**config.mk**
```make
export PLATFORM = ihp-sg13g2
export DESIGN_NAME = avl_axi_stream_fifo
export DESIGN_NICKNAME = d
export VERILOG_FILES = /design/src/rtl/avl_axi_stream_fifo.sv
export SDC_FILE = /design/constraint.sdc
export NUM_CORES = 1
export LEC_CHECK = 0
export ABC_AREA = 0
export CAP_MARGIN = 10
export CORE_MARGIN = 22
export CORE_UTILIZATION = 46
export DETAILED_ROUTE_END_ITERATION = 6
export DONT_BUFFER_PORTS = 1
export HOLD_SLACK_MARGIN = 0.15
export MAX_ROUTING_LAYER = Metal4
export PLACE_DENSITY_LB_ADDON = 0.05
export SYNTH_ARGS = -nofsm -noshare
export SYNTH_HDL_FRONTEND = slang
export SYNTH_SLANG_ARGS = --single-unit
```
**constraint.sdc**
```tcl
create_clock -name aclk -period 1.55 [get_ports aclk]
set_input_delay 0.0775 -clock aclk [delete_from_list [all_inputs] [get_ports aclk]]
set_output_delay 0.0775 -clock aclk [all_outputs]
set_load 0.01 [all_outputs]
```
**src/rtl/avl_axi_stream_fifo.sv**
```systemverilog
// AXI-Stream buffer with configurable depth, optional store-and-forward
// packet release, fill level, and drop detection for sources without tready.
// m_ outputs are registered from the next head, so a beat written at one
// edge is visible right after it and can be taken at the following edge.
module avl_axi_stream_fifo #(
    parameter int VERSION       = 4,
    parameter int TDATA_WIDTH   = 32,
    parameter int TID_WIDTH     = 0,
    parameter int TDEST_WIDTH   = 0,
    parameter int TUSER_WIDTH   = 0,
    parameter int DEPTH         = 16,
    parameter int PACKET_MODE   = 0,
    parameter int Tready_Signal = 1,
    localparam int SW = (TDATA_WIDTH / 8 > 0) ? TDATA_WIDTH / 8 : 1,
    localparam int IW = (TID_WIDTH > 0) ? TID_WIDTH : 1,
    localparam int DW = (TDEST_WIDTH > 0) ? TDEST_WIDTH : 1,
    localparam int UW = (TUSER_WIDTH > 0) ? TUSER_WIDTH : 1,
    localparam int AW = (DEPTH > 1) ? $clog2(DEPTH) : 1,
    localparam int PW = AW + 1
) (
    input  logic                   aclk,
    input  logic                   areset,
    input  logic                   s_tvalid,
    output logic                   s_tready,
    input  logic [TDATA_WIDTH-1:0] s_tdata,
    input  logic [SW-1:0]          s_tstrb,
    input  logic [SW-1:0]          s_tkeep,
    input  logic                   s_tlast,
    input  logic [IW-1:0]          s_tid,
    input  logic [DW-1:0]          s_tdest,
    input  logic [UW-1:0]          s_tuser,
    input  logic                   s_twakeup,
    output logic                   m_tvalid,
    input  logic                   m_tready,
    output logic [TDATA_WIDTH-1:0] m_tdata,
    output logic [SW-1:0]          m_tstrb,
    output logic [SW-1:0]          m_tkeep,
    output logic                   m_tlast,
    output logic [IW-1:0]          m_tid,
    output logic [DW-1:0]          m_tdest,
    output logic [UW-1:0]          m_tuser,
    output logic                   m_twakeup,
    output logic [PW-1:0]          level,
    output logic                   overflow
);

    localparam int CW = TDATA_WIDTH + 2 * SW + 1;

    if (TDATA_WIDTH <= 0 || (TDATA_WIDTH % 8) != 0) begin : g_bad_tdata
        $fatal(1, "avl_axi_stream_fifo: TDATA_WIDTH must be a positive multiple of 8");
    end
    if (DEPTH < 2 || (DEPTH & (DEPTH - 1)) != 0) begin : g_bad_depth
        $fatal(1, "avl_axi_stream_fifo: DEPTH must be a power of two and at least 2");
    end

    logic [PW-1:0] wr_ptr, rd_ptr, wr_ptr_nx, rd_ptr_nx;
    logic [PW-1:0] pkt_cnt, pkt_cnt_nx;
    logic          forced, forced_nx;
    logic          empty, full, empty_nx, full_nx;
    logic          push, pop, fwd, valid_nx;
    logic [AW-1:0] wr_idx, rd_idx_nx;
    logic [CW-1:0] core_mem [DEPTH];
    logic [CW-1:0] core_in, core_head;

    assign empty = (wr_ptr == rd_ptr);
    assign full  = (wr_ptr[AW-1:0] == rd_ptr[AW-1:0]) && (wr_ptr[AW] != rd_ptr[AW]);

    // A source that ignores s_tready is gated by fullness alone; that is
    // where a beat can be lost and overflow gets raised.
    assign push = s_tvalid && ((Tready_Signal != 0) ? s_tready : !full);
    assign pop  = m_tvalid && m_tready;

    assign wr_ptr_nx = wr_ptr + PW'(push);
    assign rd_ptr_nx = rd_ptr + PW'(pop);
    assign empty_nx  = (wr_ptr_nx == rd_ptr_nx);
    assign full_nx   = (wr_ptr_nx[AW-1:0] == rd_ptr_nx[AW-1:0]) &&
                       (wr_ptr_nx[AW] != rd_ptr_nx[AW]);
    assign wr_idx    = wr_ptr[AW-1:0];
    assign rd_idx_nx = rd_ptr_nx[AW-1:0];
    assign level     = wr_ptr - rd_ptr;

    // The next head is the beat being written when the buffer drains to it.
    assign fwd       = push && (wr_ptr == rd_ptr_nx);
    assign core_in   = {s_tlast, s_tkeep, s_tstrb, s_tdata};
    assign core_head = fwd ? core_in : core_mem[rd_idx_nx];

    // Packet accounting and release decision for the beat presented next.
    always_comb begin
        pkt_cnt_nx = pkt_cnt;
        forced_nx  = 1'b0;
        valid_nx   = !empty_nx;
        if (PACKET_MODE != 0) begin
            if ((push && s_tlast) && !(pop && m_tlast))
                pkt_cnt_nx = pkt_cnt + PW'(1);
            else if (!(push && s_tlast) && (pop && m_tlast))
                pkt_cnt_nx = pkt_cnt - PW'(1);
            // A full buffer holding no complete packet would deadlock, so it
            // releases cut-through until the packet at the head ends.
            forced_nx = full_nx || (forced && !(pop && m_tlast));
            valid_nx  = !empty_nx && ((pkt_cnt_nx != '0) || forced_nx);
        end
    end

    // Payload storage, written only on accepted beats and never cleared.
    always_ff @(posedge aclk) begin
        if (push) core_mem[wr_idx] <= core_in;
    end

    // Pointers, packet state, handshake flags and the registered head beat.
    always_ff @(posedge aclk or posedge areset) begin
        if (areset) begin
            wr_ptr   <= '0;
            rd_ptr   <= '0;
            pkt_cnt  <= '0;
            forced   <= 1'b0;
            m_tvalid <= 1'b0;
            s_tready <= 1'b0;
            overflow <= 1'b0;
            {m_tlast, m_tkeep, m_tstrb, m_tdata} <= '0;
        end else begin
            wr_ptr   <= wr_ptr_nx;
            rd_ptr   <= rd_ptr_nx;
            pkt_cnt  <= pkt_cnt_nx;
            forced   <= forced_nx;
            m_tvalid <= valid_nx;
            // level_next < DEPTH is exactly "not full after this edge".
            s_tready <= !full_nx;
            if ((Tready_Signal == 0) && s_tvalid && full) overflow <= 1'b1;
            if (!empty_nx) {m_tlast, m_tkeep, m_tstrb, m_tdata} <= core_head;
        end
    end

    if (TID_WIDTH > 0) begin : g_tid
        logic [IW-1:0] tid_mem [DEPTH];
        // tid storage follows the core payload path.
        always_ff @(posedge aclk) begin
            if (push) tid_mem[wr_idx] <= s_tid;
        end
        // Registered tid of the next head.
        always_ff @(posedge aclk or posedge areset) begin
            if (areset) m_tid <= '0;
            else if (!empty_nx) m_tid <= fwd ? s_tid : tid_mem[rd_idx_nx];
        end
    end else begin : g_no_tid
        wire unused_tid = ^s_tid;
        assign m_tid = '0;
    end

    if (TDEST_WIDTH > 0) begin : g_tdest
        logic [DW-1:0] tdest_mem [DEPTH];
        // tdest storage follows the core payload path.
        always_ff @(posedge aclk) begin
            if (push) tdest_mem[wr_idx] <= s_tdest;
        end
        // Registered tdest of the next head.
        always_ff @(posedge aclk or posedge areset) begin
            if (areset) m_tdest <= '0;
            else if (!empty_nx) m_tdest <= fwd ? s_tdest : tdest_mem[rd_idx_nx];
        end
    end else begin : g_no_tdest
        wire unused_tdest = ^s_tdest;
        assign m_tdest = '0;
    end

    if (TUSER_WIDTH > 0) begin : g_tuser
        logic [UW-1:0] tuser_mem [DEPTH];
        // tuser storage follows the core payload path.
        always_ff @(posedge aclk) begin
            if (push) tuser_mem[wr_idx] <= s_tuser;
        end
        // Registered tuser of the next head.
        always_ff @(posedge aclk or posedge areset) begin
            if (areset) m_tuser <= '0;
            else if (!empty_nx) m_tuser <= fwd ? s_tuser : tuser_mem[rd_idx_nx];
        end
    end else begin : g_no_tuser
        wire unused_tuser = ^s_tuser;
        assign m_tuser = '0;
    end

    if (VERSION >= 5) begin : g_wakeup
        // Wakeup reflects the source request or any buffered beat, one cycle late.
        always_ff @(posedge aclk or posedge areset) begin
            if (areset) m_twakeup <= 1'b0;
            else        m_twakeup <= s_twakeup || !empty;
        end
    end else begin : g_no_wakeup
        wire unused_twakeup = s_twakeup;
        assign m_twakeup = 1'b0;
    end

endmodule

```
# --- Word-level counts from Yosys, hierarchy flattened ---
# Memory sizes are Yosys's and may differ from the RTL's.
# Index checks and enable logic that the tools add are counted.
word_totals:
  reg_bits: 53
  latchBits: 0
  out_inout_bits: 53
  ramBits: 656
  wordCells: 25
  rom_bits: 0
  memories: 1
memory_table:
  columns: ["memory", "depth", "width", "rd", "rd_ports_with_merged_regs", "write_ports", "line_no", "rtl"]
  rows:
  - ["core_mem", 16, 41, 1, 0, 1, "62", "logic [CW-1:0] core_mem [DEPTH];"]
op_classes:
  mux: 3
  n_lt_le_gt_ge: 0
  bitwise: 0
  reduce_logical: 6
  n_addsub: 3
  div: 0
  n_mul: 0
  n_shift: 0
  n_eq_ne: 4
op_table:
  columns: ["cell", "n"]
  rows:
  - ["$mux 41", 1]
  - ["$add 5x1->5", 2]
  - ["$eq 5x5->1", 2]
  - ["$sub 5x5->5", 1]
  - ["$eq 4x4->1", 1]
  - ["$logic_and 1x1->1", 4]
  - ["$logic_not 1->1", 2]
  - ["$mux 1", 2]
  - ["$ne 1x1->1", 1]

# --- Longest topological paths before layout ---
logic_depth:
  ltp_word: 5
  depth_mapped: 13

# --- Worst setup path after synthesis ---
# No wires, ideal clock.
synth_timing:
  path_kind: "register to register"
  startpoint: "register m_tvalid"
  endpoint: "register m_tdata[14]"
  stages_incl_launch_ff: 14
  period_less_slack_ns: 1.538
  setup_ns: 0.125
  path_buffers: 5
  path_slack_ns: 0.012
  arrival_time_ns: 1.413
  cell_sequence: "dfrbpq_1 buf_8 and4_1 buf_8 nand2_2 xnor2_1 buf_4 xnor2_1 nor4_2 buf_8 inv_16 buf_16 o21ai_1 o21ai_1"
synth_between:
  elab_chain_cells: 5
synth_rtl:
  columns: ["element", "line_no", "rtl"]
  rows:
  - ["from (decl)", "33", "output logic m_tvalid,"]
  - ["from (signal assigned)", "125", "m_tvalid <= valid_nx;"]
  - ["$logic_and 1x1->1 *", "71", "assign pop = m_tvalid && m_tready;"]
  - ["$add 5x1->5 *", "74", "assign rd_ptr_nx = rd_ptr + PW'(pop);"]
  - ["branches (longest 3 deep; another with $mem_v2 16x41)", null, null]
  - ["to (signal assigned)", "129", "if (!empty_nx) {m_tlast, m_tkeep, m_tstrb, m_tdata} <= core_head;"]
  - ["to (decl)", "35", "output logic [TDATA_WIDTH-1:0] m_tdata,"]
# Mark *: on every way between the ends.
# A chain may end at the register's enable or synchronous reset.

# --- Worst setup path in the final report ---
layout_timing:
  startpoint: "register m_tvalid"
  endpoint: "register m_tdata[8]"
# Same word-level chain as after synthesis.

==> results by group <==
Floorplanning
  • N_taps: 0
  • Die width: 425.1 um
  • Initial core utilization: 0.4642
  • Core footprint: around 140000 um^2
  • # rows: 100
  • Die Area: 180700 um^2
  • Die Span Y: 425.1 um
  • Number of I/O pins: 102

Routing
  • Vias/cell: 6.250
  • Metal3 wire length: 72840 um
  • Final WL: 164500 um
  • Drt first pass iters: 5
  • Wl on Metal2: 85790 um
  • DR DRC count: 0
  • WL per Instance: ~36 um
  • Metal4 routed WL: 5821 um
  • Vias: 28480
  • Starting DRC count in detailed routing: 1630
  • Routed Antenna Nets: 0

Layout
  • Most frequent cells in the layout: mux2_1, dfrbpq_1, tiehi
  • Synth-to-layout area growth: 24.84%
  • Fraction of layout cells with a size suffix above 1: 0.1234
  • # diodes: 0
  • Final #Nets: 4599
  • Commonest non-fill, non-tap cell in the layout: mux2_1
  • Final core utilization: 0.5795

Pwr
  • P per Cell Area: 1078 nW/um^2
  • Clock power frac: 0.181
  • Psw: 24.85 mW
  • Combinational group share of total power: 0.364
  • Internal power: 64.99 mW
  • Lkg Pwr: between 4000 and 5000 nW
  • Overall power: 89.84 mW
  • Max rail drop VDD: 31.67 mV
  • Power share of the sequential group: 0.455
  • Sw frac: 0.2766

Clocking
  • Clock transition at the registers of the reported paths: 0.03 ns
  • CTS tree: built
  • Clock tree sinks: 709
  • Clock Latency Late Sink: 0.35 ns
  • CTS Buf Count: roughly 110
  • Clock Tree Buf Depth: 3
  • H-tree depth: 4
  • Clk root buf: buf_16

Timing
  • Final Hold Viols: 0
  • Setup TNS: -4.461 ns
  • Tmin final: roughly 1.7 ns
  • Fin crit share: 1.104
  • Worst-Margin Slew: 0.4614 ns
  • Worst hold slack: 0.2511 ns
  • Slew headroom: 0.8160
  • Pins over their fanout limit: 3
  • Final WS setup: -0.1608 ns
  • Fmax: just under 0.6 GHz
  • Final setup vio count: 42
  • Clock skew: 0.01256 ns
  • Fin. max-slew vios: 0
  • RSZ-0062 raised after global routing: true

Global route
  • Initial antenna violation count: 0
  • Vias in the first global route: 29080
  • Total GRT Usage: 0.1548
  • Largest net degree at the start of global routing: 18
  • Global-route wire length before repair: 233000 um
  • Gr ovfl total: 0

Worst setup path
  • Critical Path AT: around 1.9 ns
  • Crit Path Class: flip-flop to flip-flop
  • Crit path launch type: flip-flop
  • CP required: 1.78 ns
  • Capturing element type of the critical path: flip-flop
  • Largest fanout on the critical path: 8

Place
  • IO Port Bufs: 0
  • Hpwl dp: 120300 um
  • Gpl congestion: 0.6029
  • Worst-case setup slack after placement: -0.2918 ns

Logic synthesis
  • Xor/xnor cell area share of the yosys netlist: 0.004781
  • Mux cell area share after synthesis: 0.2092
  • Compound-Gate Fraction of Synth Area: 0.09140
  • Synthesized area: 66790 um^2
  • Yosys cell types: 37
  • Register area share after synthesis: 0.5200
  • Synth Flop Type: dfrbpq_1
  • Simple-gate area share of the yosys netlist: 0.1111
  • Synth Register Bits: 709
  • Yosys warnings: 1
  • Main combinational cell family by area after synthesis: multiplexers
  • Mean post-synth cell area: 19.60 um^2
  • Syn Inst Count: between 3000 and 4000

Hold path
  • Class of the worst hold path: input pin to flip-flop

Run
  • MaxCap Viol Count: 0

Run status
  • Failing checks: fanout limit, setup timing
  • Status: finished, violations left
## final cells by class
cell class	count	area, um^2
Fill cell	7256	60500
Sequential cell	709	34740
Multi-Input combinational cell	2247	28100
Timing Repair Buffer	760	10210
Clock buffer	114	5149
Tie cell	661	4797
Inverter	65	388.3
## path summary, 6_finish.rpt
check | from | to | slack [ns] | depth (start not counted)
max reg2reg | m_tvalid | m_tdata[8] | -0.16 | 13
max in group asynchronous | areset | m_tdata[9] | 0.93 | 2
min reg2reg | wr_ptr[4] | wr_ptr[4] | 0.29 | 1
min in group asynchronous | areset | m_tkeep[0] | 0.28 | 1
min | m_tready | rd_ptr[4] | 0.25 | 6
max | m_tvalid | m_tdata[8] | -0.16 | 13
## critical path: stages, from the launching register on
cell and delay (ns):
dfrbpq_2 0.20, nand3_1 0.12, buf_2 0.12, nor4_2 0.13, xor2_1 0.17, xnor2_1 0.12
nor4_2 0.16, buf_2 0.13, buf_8 0.11, inv_16 0.05, buf_16 0.08, buf_8 0.07
o21ai_1 0.05, o21ai_1 0.08
## synthesized netlist by cell type (2+ instances only)
library cell,count,share of area
mux2_1,770,0.21
dfrbpq_1,709,0.52
o21ai_1,318,0.043
nand2_1,238,0.026
buf_1,218,0.024
nand2b_1,157,0.021
a21oi_1,153,0.021
nand3_1,137,0.019
buf_2,99,0.013
a22oi_1,80,0.013
a221oi_1,61,0.013
inv_1,61,0.0050
nor2b_1,55,0.0075
nor2_1,53,0.0058
nor3_1,52,0.0071
and3_1,38,0.0072
buf_4,37,0.0080
nand4_1,33,0.0054
buf_8,27,0.0095
nor4_1,23,0.0037
and2_1,22,0.0030
nand3b_1,17,0.0032
xnor2_1,14,0.0030
xor2_1,8,0.0017
a21o_1,5,0.00095
buf_16,4,0.0027
or2_1,4,0.00054
inv_2,3,0.00033
nor4_2,3,0.00098
and4_1,2,0.00043
## flip-flops by register name, summed over array words and instances (netlist names)
name      cells
m_tlast       1
rd_ptr        5
m_tvalid      1
m_tstrb       4
s_tready      1
m_tdata      32
core_mem    656
m_tkeep       4
wr_ptr        5
## what timing repair did
item	CTS	global route
setup endpoints to repair	137	327
hold endpoints to repair	701	34
setup buffers	10	20
hold buffers	40	2
cloned	0	0
resized for setup	86	80
pin swaps	32	32
## metrics by stage
| stage | cell area (um^2) | std cells |
|---|---|---|
| floorplan | 71570 | 4067 |
| finish | 83380 | 4556 |
| global placement | 75630 | 4286 |
| global route | 83380 | 4556 |
| CTS | 82100 | 4450 |
| detailed placement | 75630 | 4286 |
## power by group through the flow
stage	clock, mW	sequential (mW)	combinational [mW]
2_1_floorplan	0	39.4	20.7
3_3_place_gp	0	40.8	30.2
3_5_place_dp	0	41.1	30.6
4_1_cts	16.3	40.9	31.8
5_1_grt	17.0	41.6	35.4
6_report	16.3	40.9	32.7
## logic make-up after synthesis
group | Yosys count
AO/OA/AOI/OAI | 618
XOR/XNOR | 22
buffers and inverters | 450
flip-flops | 709
multiplexers | 770
other | 2
AND/OR/NAND/NOR | 837
## metal layers
metal   GRT usage  part of all wire
Metal4   0.003470             0.035
Metal5          -                 0
Metal2     0.2756              0.52
Metal3     0.1792              0.44
Note: power is estimated with default switching activity, not from simulation.
